[src/rtl/sys_bus_pkg.sv]
// sys_bus shared definitions: FSM state encoding and default region map.
// Used by sys_bus and sb_decoder.
package sys_bus_pkg;

  typedef enum logic [1:0] {
    S_IDLE = 2'd0,
    S_REQ  = 2'd1,
    S_WAIT = 2'd2,
    S_ERR  = 2'd3
  } sb_state_t;

  localparam logic [31:0] DEF_ROM_BASE = 32'h0000_0000;
  localparam logic [31:0] DEF_ROM_MASK = 32'hFFFF_0000;
  localparam logic [31:0] DEF_RAM_BASE = 32'h1000_0000;
  localparam logic [31:0] DEF_RAM_MASK = 32'hFFFF_0000;
  localparam int          DEF_TIMEOUT  = 16;

endpackage

[src/rtl/sys_bus_decoder.sv]
// sb_decoder: combinational region decode for sys_bus.
// ROM wins on overlap; ROM writes, misaligned or unmapped addresses error.
module sb_decoder
  import sys_bus_pkg::*;
#(
  parameter logic [31:0] ROM_BASE = DEF_ROM_BASE,
  parameter logic [31:0] ROM_MASK = DEF_ROM_MASK,
  parameter logic [31:0] RAM_BASE = DEF_RAM_BASE,
  parameter logic [31:0] RAM_MASK = DEF_RAM_MASK
) (
  input  logic [31:0] addr,
  input  logic        wr,
  output logic        sel_rom,
  output logic        sel_ram,
  output logic        dec_err
);

  logic w_rom_hit;
  logic w_ram_hit;
  logic w_misal;

  assign w_rom_hit = (addr & ROM_MASK) == ROM_BASE;
  assign w_ram_hit = !w_rom_hit && ((addr & RAM_MASK) == RAM_BASE);
  assign w_misal   = |addr[1:0];

  assign dec_err = w_misal
                 | (!w_rom_hit && !w_ram_hit)
                 | (w_rom_hit && wr);
  assign sel_rom = w_rom_hit && !dec_err;
  assign sel_ram = w_ram_hit && !dec_err;

endmodule

[src/rtl/sys_bus.sv]
// sys_bus: single-outstanding bridge from one master to ROM/RAM slaves.
// Optional WAIT timeout enabled by defining SB_TIMEOUT_EN.
module sys_bus
  import sys_bus_pkg::*;
#(
  parameter logic [31:0] ROM_BASE       = DEF_ROM_BASE,
  parameter logic [31:0] ROM_MASK       = DEF_ROM_MASK,
  parameter logic [31:0] RAM_BASE       = DEF_RAM_BASE,
  parameter logic [31:0] RAM_MASK       = DEF_RAM_MASK,
  parameter int          TIMEOUT_CYCLES = DEF_TIMEOUT
) (
  input  logic        clk,
  input  logic        rst,
  input  logic [31:0] cpu_sb_addr,
  input  logic        cpu_sb_req,
  input  logic        cpu_sb_wr,
  input  logic [31:0] cpu_sb_wdata,
  output logic        cpu_sb_gnt,
  output logic [31:0] cpu_sb_read_data,
  output logic        cpu_sb_read_valid,
  output logic        cpu_sb_err,
  output logic [31:0] sb_rom_addr,
  output logic        sb_rom_req,
  input  logic [31:0] sb_rom_read_data,
  input  logic        sb_rom_read_valid,
  output logic [31:0] sb_ram_addr,
  output logic        sb_ram_req,
  output logic        sb_ram_wr,
  output logic [31:0] sb_ram_wdata,
  input  logic [31:0] sb_ram_read_data,
  input  logic        sb_ram_read_valid
);

  sb_state_t   r_state;
  sb_state_t   w_next;
  logic [31:0] r_addr;
  logic [31:0] r_wdata;
  logic [31:0] r_rdata;
  logic        r_wr;
  logic        r_sel_rom;
  logic        r_sel_ram;
  logic        r_gnt;
  logic        r_rvalid;
  logic        w_sel_rom;
  logic        w_sel_ram;
  logic        w_dec_err;
  logic        w_accept;
  logic        w_resp;
  logic        w_tout;
  logic        w_slv_valid;
  logic [31:0] w_slv_data;

  sb_decoder #(
    .ROM_BASE (ROM_BASE),
    .ROM_MASK (ROM_MASK),
    .RAM_BASE (RAM_BASE),
    .RAM_MASK (RAM_MASK)
  ) u_dec (
    .addr    (cpu_sb_addr),
    .wr      (cpu_sb_wr),
    .sel_rom (w_sel_rom),
    .sel_ram (w_sel_ram),
    .dec_err (w_dec_err)
  );

  assign w_slv_valid = (r_sel_rom && sb_rom_read_valid)
                    || (r_sel_ram && sb_ram_read_valid);
  assign w_slv_data  = r_sel_rom ? sb_rom_read_data
                                 : sb_ram_read_data;

`ifdef SB_TIMEOUT_EN
  localparam int TW = $clog2(TIMEOUT_CYCLES + 1);
  localparam logic [TW-1:0] T_LAST = TW'(TIMEOUT_CYCLES - 1);
  logic [TW-1:0] r_tcnt;

  // Wait-cycle counter, restarted each time WAIT is entered
  always_ff @(posedge clk or negedge rst) begin
    if (!rst)                  r_tcnt <= '0;
    else if (r_state == S_REQ) r_tcnt <= '0;
    else if (r_state == S_WAIT) r_tcnt <= r_tcnt + 1'b1;
  end
`endif

  // Next-state decode and single-cycle event strobes
  always_comb begin
    w_next   = r_state;
    w_accept = 1'b0;
    w_resp   = 1'b0;
    w_tout   = 1'b0;
    unique case (r_state)
      S_IDLE: begin
        if (cpu_sb_req) begin
          w_accept = 1'b1;
          w_next   = w_dec_err ? S_ERR : S_REQ;
        end
      end
      S_REQ: w_next = S_WAIT;
      S_WAIT: begin
        if (w_slv_valid) begin
          w_resp = 1'b1;
          w_next = S_IDLE;
        end
`ifdef SB_TIMEOUT_EN
        else if (r_tcnt == T_LAST) begin
          w_tout = 1'b1;
          w_next = S_ERR;
        end
`endif
      end
      S_ERR:   w_next = S_IDLE;
      default: w_next = S_IDLE;
    endcase
  end

  // State, request latch and registered master response
  always_ff @(posedge clk or negedge rst) begin
    if (!rst) begin
      r_state   <= S_IDLE;
      r_addr    <= '0;
      r_wdata   <= '0;
      r_wr      <= 1'b0;
      r_sel_rom <= 1'b0;
      r_sel_ram <= 1'b0;
      r_gnt     <= 1'b0;
      r_rvalid  <= 1'b0;
      r_rdata   <= '0;
    end else begin
      r_state  <= w_next;
      r_gnt    <= w_accept;
      r_rvalid <= w_resp;
      if (w_accept) begin
        r_addr    <= cpu_sb_addr;
        r_wdata   <= cpu_sb_wdata;
        r_wr      <= cpu_sb_wr;
        r_sel_rom <= w_sel_rom;
        r_sel_ram <= w_sel_ram;
      end
      if (w_resp)
        r_rdata <= r_wr ? 32'h0 : w_slv_data;
      else if ((w_accept && w_dec_err) || w_tout)
        r_rdata <= 32'h0;
    end
  end

  assign cpu_sb_gnt        = r_gnt;
  assign cpu_sb_err        = (r_state == S_ERR);
  assign cpu_sb_read_valid = r_rvalid;
  assign cpu_sb_read_data  = r_rdata;

  assign sb_rom_req   = (r_state == S_REQ) && r_sel_rom;
  assign sb_ram_req   = (r_state == S_REQ) && r_sel_ram;
  assign sb_rom_addr  = r_sel_rom ? (r_addr & ~ROM_MASK) : 32'h0;
  assign sb_ram_addr  = r_sel_ram ? (r_addr & ~RAM_MASK) : 32'h0;
  assign sb_ram_wr    = r_sel_ram && r_wr;
  assign sb_ram_wdata = r_sel_ram ? r_wdata : 32'h0;

endmodule
[config.mk]
export PLATFORM = ihp-sg13g2
export DESIGN_NAME = sys_bus
export DESIGN_NICKNAME = d
export VERILOG_FILES = /design/src/rtl/sys_bus_pkg.sv /design/src/rtl/sys_bus_decoder.sv /design/src/rtl/sys_bus.sv
export SDC_FILE = /design/constraint.sdc
export NUM_CORES = 1
export LEC_CHECK = 0
export ABC_AREA = 1
export BUFFER_PORTS_ARGS = -buffer_cell sg13g2_buf_2
export CAP_MARGIN = 20
export CORE_AREA = 20 20 116 214
export DETAILED_ROUTE_END_ITERATION = 10
export DIE_AREA = 0 0 136 234
export GPL_TIMING_DRIVEN = 0
export PLACE_DENSITY = 0.82
export SYNTH_ARGS = -nofsm -noshare
export SYNTH_HDL_FRONTEND = slang
export SYNTH_SLANG_ARGS = --single-unit
[constraint.sdc]
create_clock -name clk -period 1.2 [get_ports clk]
set_clock_uncertainty 0.15 [all_clocks]
set_input_delay 0.24 -clock clk [delete_from_list [all_inputs] [get_ports clk]]
set_output_delay 0.24 -clock clk [all_outputs]
set_load 0.005 [all_outputs]
==> results.sh, run 1 <==
export IMPL_slowest_stage="dfrbpq_2"
export IMPL_ys_types=22
export IMPL_pre_cts_ws_ns=-0.555
export IMPL_multi_input_area_sq_mm=0.00326
export IMPL_drt_total_wl_um=29000
export IMPL_setup_viol=97
export IMPL_nets=1054
export IMPL_max_freq_mhz=709
export IMPL_die_x_um=136
export IMPL_cts_made_buffers=17
export IMPL_port_buffer_count=235
export IMPL_tightest_slew_ns=0.250
export IMPL_clkSlewWorstSetupHoldPaths_ns=0.03
export IMPL_synth_avg_cell_area_sq_um=17.0
export IMPL_intPower_w=0.00838
export IMPL_grt_overflow_total=0
export IMPL_cts_tree="built"
export IMPL_via_per_inst=5.39
export IMPL_clock_path_buffers=2
export IMPL_syn_to_final_growth_pct=69.4
export IMPL_synth_comb_area_leader="simple AND/OR/NAND/NOR gates"
export IMPL_final_cell_area_sq_mm=0.0146
export IMPL_critical_path_max_stage_delay_ns=0.23
export IMPL_dieArea_sq_mm=0.0318
export IMPL_drive_gt1_frac=0.457
export IMPL_grt_usage=0.121
export IMPL_cp_max_fo=8
export IMPL_p_seq_frac=0.532
export IMPL_timing_reg2reg_setup_slack_ns=-0.21
export IMPL_antenna_found_initial=0
export IMPL_fin_ws_ns=-0.210
export IMPL_die_h_um=234
export IMPL_critical_path_endpoint_type="register"
export IMPL_syn_inst=507
export IMPL_seqCellArea_sq_mm=0.00427
export IMPL_clock_sinks=87
export IMPL_synth_seq_area_share=0.493
export IMPL_p_total_w=0.0105
export IMPL_yosys_warnings=1
export IMPL_rows=50
export IMPL_crit_family="buffers and inverters"
export IMPL_min_path_type="input pin to register"
export IMPL_cts_max_level=4
export IMPL_n_antenna_cell=0
export IMPL_p_leak_nw=402
export IMPL_cp_buffers_inverters=8
export IMPL_timing_hold_ws_ns=0.0355
export IMPL_wl_per_cell_um=31.3
export IMPL_worstPathArrival_ns=1.43
export IMPL_worstSetupPathType="register to register"
export IMPL_crit_path_start_kind="register"
export IMPL_hold_viol_final=0
export IMPL_drv_cap=0
export IMPL_synthMuxAreaShare=0.168
export IMPL_max_slew_margin=0.900
export IMPL_power_switching_w=0.00213
export IMPL_grt_max_degree=17
export IMPL_combPwrFrac=0.186
export IMPL_p_per_area_mw_per_mm2=718
export IMPL_drv_fanout=1
export IMPL_synth_simple_area_share=0.185
export IMPL_yosys_area_share_xor_xnor=0
export IMPL_gp_congestion=0.635
export IMPL_via_count=4996
export IMPL_vdd_drop_max_mv=8.43
export IMPL_hpwl_um=20800
export IMPL_p_clk_frac=0.281
export IMPL_ctsRootBufferMaster="buf_8"
export IMPL_coreArea_sq_mm=0.0181
export IMPL_drt_iter0_markers=285
export IMPL_insertion_delay_ns=0.29
export IMPL_outcome="finished, violations left"
export IMPL_slew_viol_final=0
export IMPL_crit_chain="buf_1, inv_4, o21ai_1, inv_1, nor3_2, buf_8, inv_8, buf_16, buf_16, buf_16, nand3_1, nand2_1"
export IMPL_drcViolationCount=0
export IMPL_rsz0062_at_grt="true"
export IMPL_dpl_instance_area_sq_mm=0.0113
export IMPL_failed_checks="max-fanout violations, negative setup slack"
export IMPL_min_period_over_period=1.18
export IMPL_cp_data_required_time_ns=1.22
export IMPL_final_antenna_net_count=0
export IMPL_synth_compound_area_share=0.00525
export IMPL_p_sw_frac=0.202
export IMPL_grt_first_pass_wirelength_um=40600
export IMPL_fillers=601
export IMPL_synth_area_sq_mm=0.00864
export IMPL_ioPinCount=268
export IMPL_finalCriticalPeriod_ns=1.41
export IMPL_first_pass_iters=4
export IMPL_cpMostUsedCell="buf_16"
export IMPL_taps=0
export IMPL_grt_pass1_vias=5079
export IMPL_initial_utilization=0.479
export IMPL_ys_ff_latch=87
routing by layer:
| layer | wire, um | vias up | GRT usage |
|---|---|---|---|
| Metal2 | 15200 | 2363 | 0.319 |
| Metal5 | 40 | - | 0 |
| Metal3 | 12200 | 182 | 0.173 |
| Metal4 | 1570 | 4 | 0.00866 |
| Metal1 | - | 2447 | - |
cells in the mapped netlist:
master      n  share of area
inv_2       3         0.0025
o21ai_1     5         0.0052
nand2_1   101          0.085
buf_4       1         0.0017
nor2_1      4         0.0034
nor3_2      2         0.0038
buf_2       4         0.0042
and3_1      2         0.0029
buf_16      3          0.016
inv_1      71          0.045
inv_8       1         0.0021
nor2b_1     1         0.0010
nand2_2     5         0.0063
buf_8      14          0.038
dfrbpq_1   87           0.49
inv_4       3         0.0038
nand3_1    70          0.073
nor2b_2     1         0.0015
tielo       1        0.00084
nor2_2      6         0.0076
buf_1      42          0.035
mux2_1     80           0.17
metrics by stage:
stage	instances	TNS (ns)	utilization
floorplan	538	0	-
global placement	773	-45.26	0.609
detailed placement	814	-42.07	0.626
CTS	915	-12.61	0.779
global route	927	-18.18	0.811
finish	927	-11.97	0.811
power by group through the flow:
stage	Combinational, W	Clock, W	Sequential, W
after global placement	0.00144	0	0.00551
after CTS	0.00175	0.00298	0.00553
after global routing	0.00210	0.00310	0.00567
after floorplan	0.00108	0	0.00541
after detailed placement	0.00159	0	0.00553
final	0.00196	0.00296	0.00559
layout by cell type (no fill, tap or decap), drive strengths merged:
cell | Yosys | final
tielo | 1 | 32
nor2 | 10 | 10
o21ai | 5 | 5
dlygate4sd3 | 0 | 50
and3 | 2 | 2
dfrbpq | 87 | 87
nor3 | 2 | 2
buf | 64 | 394
mux2 | 80 | 80
nand3 | 70 | 70
nor2b | 2 | 2
inv | 78 | 87
nand2 | 106 | 106
layout make-up:
| cell class | count | share of cell area |
|---|---|---|
| repair buffers | 368 | 0.313 |
| flip-flops and latches | 87 | 0.292 |
| multi-input cells | 277 | 0.223 |
| plain buffers | 59 | 0.0647 |
| clock buffers | 17 | 0.0512 |
| inverters | 78 | 0.0371 |
| tie cells | 32 | 0.0159 |
| clock inverters | 9 | 0.00335 |
registers in the layout, indices dropped and copies added, names as in the netlist:
| name | count |
|---|---|
| r_sel_rom | 1 |
| cpu_sb_read_data | 32 |
| cpu_sb_gnt | 1 |
| r_state | 2 |
| r_wr | 1 |
| r_addr | 16 |
| r_wdata | 32 |
| r_sel_ram | 1 |
| cpu_sb_read_valid | 1 |
kinds of logic (layout without fill, tap and decap cells):
kind of cell,Yosys count,count (layout)
AO/OA/AOI/OAI,5,5
AND/OR/NAND/NOR,192,192
buffers and inverters,142,531
multiplexers,80,80
other,1,32
flip-flops,87,87
path summary, 6_finish.rpt:
check | startpoint | endpoint | depth (start not counted)
setup reg to reg | r_sel_ram | cpu_sb_read_data[10] | 12
max in group asynchronous | rst | r_wdata[9] | 4
hold / removal | cpu_sb_req | r_state[1] | 3
hold reg to reg | cpu_sb_read_data[22] | cpu_sb_read_data[22] | 2
min in group asynchronous | rst | r_sel_rom | 2
setup / recovery | r_sel_ram | cpu_sb_read_data[10] | 12
worst reg2reg max path, stage delays in order, from the launching register on:
cell and delay (ns):
dfrbpq_2 0.23, buf_1 0.12, inv_4 0.03, o21ai_1 0.08
inv_1 0.06, nor3_2 0.12, buf_8 0.12, inv_8 0.04
buf_16 0.07, buf_16 0.07, buf_16 0.07, nand3_1 0.04
nand2_1 0.07
timing repair:
action / 4_1_cts / 5_1_grt
gates resized for setup: 151 / 70
endpoints found under the setup margin: 144 / 147
setup buffers: 29 / 15
hold buffers: 50 / 0
pin swaps: 17 / 2
endpoints found under the hold margin: 50 / 0
No activity file was read; power rests on OpenSTA's default activity.
==> run 2: changes to the inputs <==
BUFFER_PORTS_ARGS = unset   (was -buffer_cell sg13g2_buf_2)
CORE_AREA = 24 24 110 198   (was 20 20 116 214)
DIE_AREA = 0 0 134 222   (was 0 0 136 234)
DONT_BUFFER_PORTS = 1   (was unset)
PLACE_DENSITY = 0.78   (was 0.82)
==> results.sh, run 2 (synthesized netlist as in run 1, its figures left out) <==
export IMPL_min_path_type="input pin to asynchronous set/reset pin"
export IMPL_nets=812
export IMPL_failed_checks="negative hold slack, max-fanout violations, negative setup slack"
export IMPL_slew_viol_final=0
export IMPL_p_per_area_mw_per_mm2=800
export IMPL_crit_path_start_kind="register"
export IMPL_dieArea_sq_mm=0.0297
export IMPL_setup_viol=98
export IMPL_grt_usage=0.116
export IMPL_layout_common_cells="83 x dfrbpq_1, 80 x mux2_1, 71 x nand2_2, 70 x nand3_1, 67 x inv_2"
export IMPL_drive_gt1_frac=0.369
export IMPL_slowest_stage="dfrbpq_2"
export IMPL_grt_pass1_vias=4146
export IMPL_p_leak_nw=289
export IMPL_grt_overflow_total=0
export IMPL_drt_total_wl_um=27400
export IMPL_timing_hold_ws_ns=-0.0986
export IMPL_antenna_found_initial=0
export IMPL_tns_ns=-7.68
export IMPL_p_seq_frac=0.553
export IMPL_final_common_cell="dfrbpq_1"
export IMPL_max_slew_margin=0.900
export IMPL_worstPathArrival_ns=0.95
export IMPL_first_pass_iters=4
export IMPL_taps=0
export IMPL_drt_iter0_markers=348
export IMPL_cp_buffers_inverters=5
export IMPL_cpMostUsedCell="buf_16"
export IMPL_syn_to_final_growth_pct=48.0
export IMPL_coreArea_sq_mm=0.0146
export IMPL_die_h_um=222
export IMPL_crit_family="buffers and inverters"
export IMPL_via_count=4163
export IMPL_final_antenna_net_count=0
export IMPL_fin_ws_ns=-0.144
export IMPL_clock_sinks=87
export IMPL_final_cells=685
export IMPL_hpwl_um=18300
export IMPL_critical_path_endpoint_type="output pin"
export IMPL_min_period_over_period=1.12
export IMPL_power_switching_w=0.00206
export IMPL_gp_congestion=0.630
export IMPL_dp_cells=566
export IMPL_postCtsHoldBufs=61
export IMPL_outcome="finished, violations left"
export IMPL_insertion_delay_ns=0.29
export IMPL_grt_first_pass_wirelength_um=36100
export IMPL_vdd_drop_max_mv=14.9
export IMPL_n_antenna_cell=0
export IMPL_critical_path_max_stage_delay_ns=0.26
export IMPL_ioPinCount=268
export IMPL_cp_max_fo=8
export IMPL_p_sw_frac=0.201
export IMPL_drcViolationCount=0
export IMPL_grt_max_degree=88
export IMPL_port_buffer_count=0
export IMPL_final_cell_area_sq_mm=0.0128
export IMPL_max_freq_mhz=744
export IMPL_rows=45
export IMPL_die_x_um=134
export IMPL_via_per_inst=6.08
export IMPL_clkSlewWorstSetupHoldPaths_ns=0.03
export IMPL_wl_per_cell_um=40.1
export IMPL_drv_fanout=1
export IMPL_initial_utilization=0.591
export IMPL_rsz0062_at_grt="true"
export IMPL_combPwrFrac=0.159
export IMPL_tightest_slew_ns=0.250
export IMPL_cts_max_level=4
export IMPL_intPower_w=0.00817
export IMPL_ctsRootBufferMaster="buf_8"
export IMPL_hold_viol_final=87
export IMPL_cp_data_required_time_ns=0.81
export IMPL_p_clk_frac=0.288
export IMPL_cts_made_buffers=17
export IMPL_cts_tree="built"
export IMPL_crit_chain="buf_8, buf_16, buf_16, buf_16, nand2_2, inv_2"
export IMPL_drv_cap=0
export IMPL_clock_path_buffers=2
export IMPL_pre_cts_ws_ns=-0.459
export IMPL_worstSetupPathType="register to output pin"
export IMPL_dpl_instance_area_sq_mm=0.00907
export IMPL_finalCriticalPeriod_ns=1.34
## run 2: changes by cell type in the layout (fill, tap and decap cells not counted), sizes merged
cell         change
buf            -253
dlygate4sd3     +11
## run 2: final timing paths
path	endpoint	slack (ns)	startpoint	depth (start not counted)
max	sb_ram_wdata[29]	-0.14	r_sel_ram	6
min reg2reg	cpu_sb_read_data[22]	0.17	cpu_sb_read_data[22]	2
max reg2reg	cpu_sb_read_data[16]	-0.13	r_sel_ram	9
min in group clk	cpu_sb_read_data[3]	0.02	sb_rom_read_data[3]	3
min	r_addr[14]	-0.1	rst	0
max in group asynchronous	r_sel_ram	0.94	rst	0
## run 2: repair_timing
item | 4_1_cts | 5_1_grt
pin swaps | 10 | 17
setup buffers | 25 | 13
endpoints found under the hold margin | 123 | 71
gates resized for setup | 163 | 116
endpoints found under the setup margin | 140 | 136
## run 2: layer usage
| layer | global-route usage | routed length, um | vias to the layer above |
|---|---|---|---|
| Metal1 | - | - | 1965 |
| Metal4 | 0.00454 | 1130 | 2 |
| Metal5 | 0 | 26 | - |
| Metal2 | 0.297 | 14600 | 2028 |
| Metal3 | 0.178 | 11700 | 168 |
## run 2: power by group through the flow
stage                     logic [W]  registers, W  clock network [W]
after detailed placement    0.00133       0.00551                  0
after global placement      0.00120       0.00551                  0
after global routing        0.00173       0.00571            0.00306
after CTS                   0.00155       0.00553            0.00295
final                       0.00163       0.00565            0.00294
after floorplan             0.00108       0.00541                  0
## run 2: cell type report
type | count | area [sq um]
Clock buffer | 17 | 749
Sequential cell | 87 | 4270
Inverter | 78 | 608
Multi-Input combinational cell | 277 | 3340
Tie cell | 32 | 232
Timing Repair Buffer | 125 | 2510
Clock inverter | 9 | 49.0
Fill cell | 369 | 1830
Buffer | 60 | 1030
## run 2: worst register-to-register path: cells and delay by family (launching register included)
| family | cells | stage delay, ns |
|---|---|---|
| buf+inv | 5 | 0.42 |
| simple gates | 3 | 0.30 |
| flops | 1 | 0.26 |
| compound gates | 1 | 0.09 |
## run 2: stage by stage
stage / hold slack [ns] / util / power, W
3_5_place_dp: 0.158 / 0.621 / 0.00684
6_report: -0.0986 / 0.875 / 0.0102
3_3_place_gp: 0.153 / 0.607 / 0.00671
2_1_floorplan: 0.127 / - / 0.00649
4_1_cts: -0.0883 / 0.824 / 0.0100
5_1_grt: -0.104 / 0.875 / 0.0105
==> run 3: changes to the inputs <==
RECOVER_POWER = 25   (was unset)
TNS_END_PERCENT = 10   (was unset)
==> results.sh, run 3 (synthesized netlist as in run 1, its figures left out) <==
export IMPL_outcome="finished, violations left"
export IMPL_failed_checks="negative hold slack, max-fanout violations, negative setup slack"
export IMPL_clkSlewWorstSetupHoldPaths_ns=0.03
export IMPL_min_period_over_period=1.10
export IMPL_setup_viol=89
export IMPL_finalCriticalPeriod_ns=1.32
export IMPL_grt_pass1_vias=4092
export IMPL_syn_to_final_growth_pct=38.9
export IMPL_critical_path_endpoint_type="register"
export IMPL_p_per_area_mw_per_mm2=856
export IMPL_insertion_delay_ns=0.29
export IMPL_gp_congestion=0.630
export IMPL_drv_fanout=1
export IMPL_crit_path_start_kind="register"
export IMPL_grt_first_pass_wirelength_um=34900
export IMPL_fin_ws_ns=-0.119
export IMPL_pre_cts_ws_ns=-0.459
export IMPL_combPwrFrac=0.166
export IMPL_drt_iter0_markers=294
export IMPL_clock_sinks=87
export IMPL_rsz0062_at_grt="true"
export IMPL_nets=789
export IMPL_cts_made_buffers=17
export IMPL_vdd_drop_max_mv=14.0
export IMPL_crit_chain="buf_2, inv_4, o21ai_1, inv_1, nor3_2, buf_8, buf_8, buf_8, nand3_1, nand2_1"
export IMPL_timing_hold_ws_ns=-0.0970
export IMPL_min_path_type="input pin to asynchronous set/reset pin"
export IMPL_grt_max_degree=88
export IMPL_cpMostUsedCell="buf_8"
export IMPL_worstSetupPathType="register to register"
export IMPL_layout_common_cells="83 x dfrbpq_1, 80 x mux2_1, 70 x nand3_1, 60 x dlygate4sd3_1, 55 x nand2_1"
export IMPL_drv_cap=0
export IMPL_p_sw_frac=0.193
export IMPL_final_antenna_net_count=0
export IMPL_die_x_um=134
export IMPL_critical_path_max_stage_delay_ns=0.22
export IMPL_clock_path_buffers=2
export IMPL_p_seq_frac=0.549
export IMPL_hold_viol_final=87
export IMPL_hpwl_um=18300
export IMPL_antenna_found_initial=0
export IMPL_cp_data_required_time_ns=1.22
export IMPL_power_switching_w=0.00199
export IMPL_cp_max_fo=8
export IMPL_taps=0
export IMPL_via_count=3907
export IMPL_die_h_um=222
export IMPL_p_total_w=0.0103
export IMPL_max_slew_margin=0.908
export IMPL_slowest_stage="dfrbpq_2"
export IMPL_p_leak_nw=307
export IMPL_grt_usage=0.112
export IMPL_cts_max_level=4
export IMPL_dieArea_sq_mm=0.0297
export IMPL_slew_viol_final=0
export IMPL_first_pass_iters=4
export IMPL_coreArea_sq_mm=0.0146
export IMPL_postCtsHoldBufs=60
export IMPL_n_antenna_cell=0
export IMPL_port_buffer_count=0
export IMPL_gr_usage_metal2=0.285
export IMPL_grt_overflow_total=0
export IMPL_intPower_w=0.00829
export IMPL_via_per_inst=5.90
export IMPL_tightest_slew_ns=0.230
export IMPL_final_common_cell="dfrbpq_1"
export IMPL_drt_total_wl_um=25100
export IMPL_worstPathArrival_ns=1.34
export IMPL_max_freq_mhz=758
export IMPL_cts_tree="built"
export IMPL_drive_gt1_frac=0.292
export IMPL_initial_utilization=0.591
export IMPL_drcViolationCount=0
export IMPL_fillers=461
export IMPL_use_metal3=0.174
export IMPL_rows=45
export IMPL_top_usage_layer="Metal2"
export IMPL_p_clk_frac=0.284
export IMPL_ioPinCount=268
export IMPL_metal4_usage=0.00329
export IMPL_ctsRootBufferMaster="buf_8"
export IMPL_wl_per_cell_um=37.9
-- run 3: cell count changes in the layout (fill, tap and decap cells not counted), sizes merged --
cell         previous run  this run
buf                   141       119
dlygate4sd3            61        60
-- run 3: final cells by class --
| class | count | area (sq um) | share of cell area |
|---|---|---|---|
| sequential | 87 | 4270 | 0.356 |
| multi-input combinational | 277 | 3260 | 0.272 |
| timing repair buffer | 100 | 1950 | 0.162 |
| buffer | 62 | 940 | 0.0783 |
| clock buffer | 17 | 749 | 0.0624 |
| inverter | 78 | 552 | 0.0459 |
| tie | 32 | 232 | 0.0193 |
| clock inverter | 9 | 49.0 | 0.00408 |
-- run 3: critical path: cells and delay by family, from the launching register on --
| family | cells | cell delay, ns |
|---|---|---|
| and+or+nand+nor | 3 | 0.27 |
| AOI/OAI and AO/OA | 1 | 0.09 |
| buffers and inverters | 6 | 0.48 |
| DFF | 1 | 0.22 |
-- run 3: per-layer routing --
metal / up-vias / wire, um
Metal1: 1918 / -
Metal2: 1878 / 13400
Metal3: 109 / 11000
Metal4: 2 / 698
Metal5: - / 6
-- run 3: final timing paths --
path	cells after the start	slack (ns)	to	startpoint
max	10	-0.12	cpu_sb_read_data[11]	r_sel_ram
min	0	-0.1	r_addr[14]	rst
max reg2reg	10	-0.12	cpu_sb_read_data[11]	r_sel_ram
min reg2reg	2	0.16	cpu_sb_read_data[22]	cpu_sb_read_data[22]
max in group asynchronous	0	0.92	cpu_sb_read_data[4]	rst
min in group clk	3	0.02	cpu_sb_read_data[3]	sb_rom_read_data[3]
-- run 3: power by group through the flow --
| stage | combinational (W) | sequential (W) | clock (W) |
|---|---|---|---|
| after floorplan | 0.00108 | 0.00541 | 0 |
| after global placement | 0.00120 | 0.00551 | 0 |
| after detailed placement | 0.00133 | 0.00551 | 0 |
| after CTS | 0.00156 | 0.00557 | 0.00295 |
| after global routing | 0.00183 | 0.00573 | 0.00304 |
| final | 0.00171 | 0.00565 | 0.00292 |
-- run 3: what timing repair did --
item                       4_1_cts  5_1_grt
setup endpoints to repair      140      134
hold endpoints to repair       123       87
gates resized for setup        151       47
setup buffers                    8        4
pin swaps                        3        1
-- run 3: through the flow --
stage	std cells	hold WS (ns)	utilization	setup TNS [ns]	instance area [sq um]
2_1_floorplan	538	0.127	-	0	8870
3_3_place_gp	538	0.153	0.607	-0.0308	8870
3_5_place_dp	566	0.158	0.621	-27.32	9070
4_1_cts	658	-0.0883	0.797	-4.58	11700
5_1_grt	662	-0.103	0.821	-10.89	12000
6_report	662	-0.0970	0.821	-5.31	12000
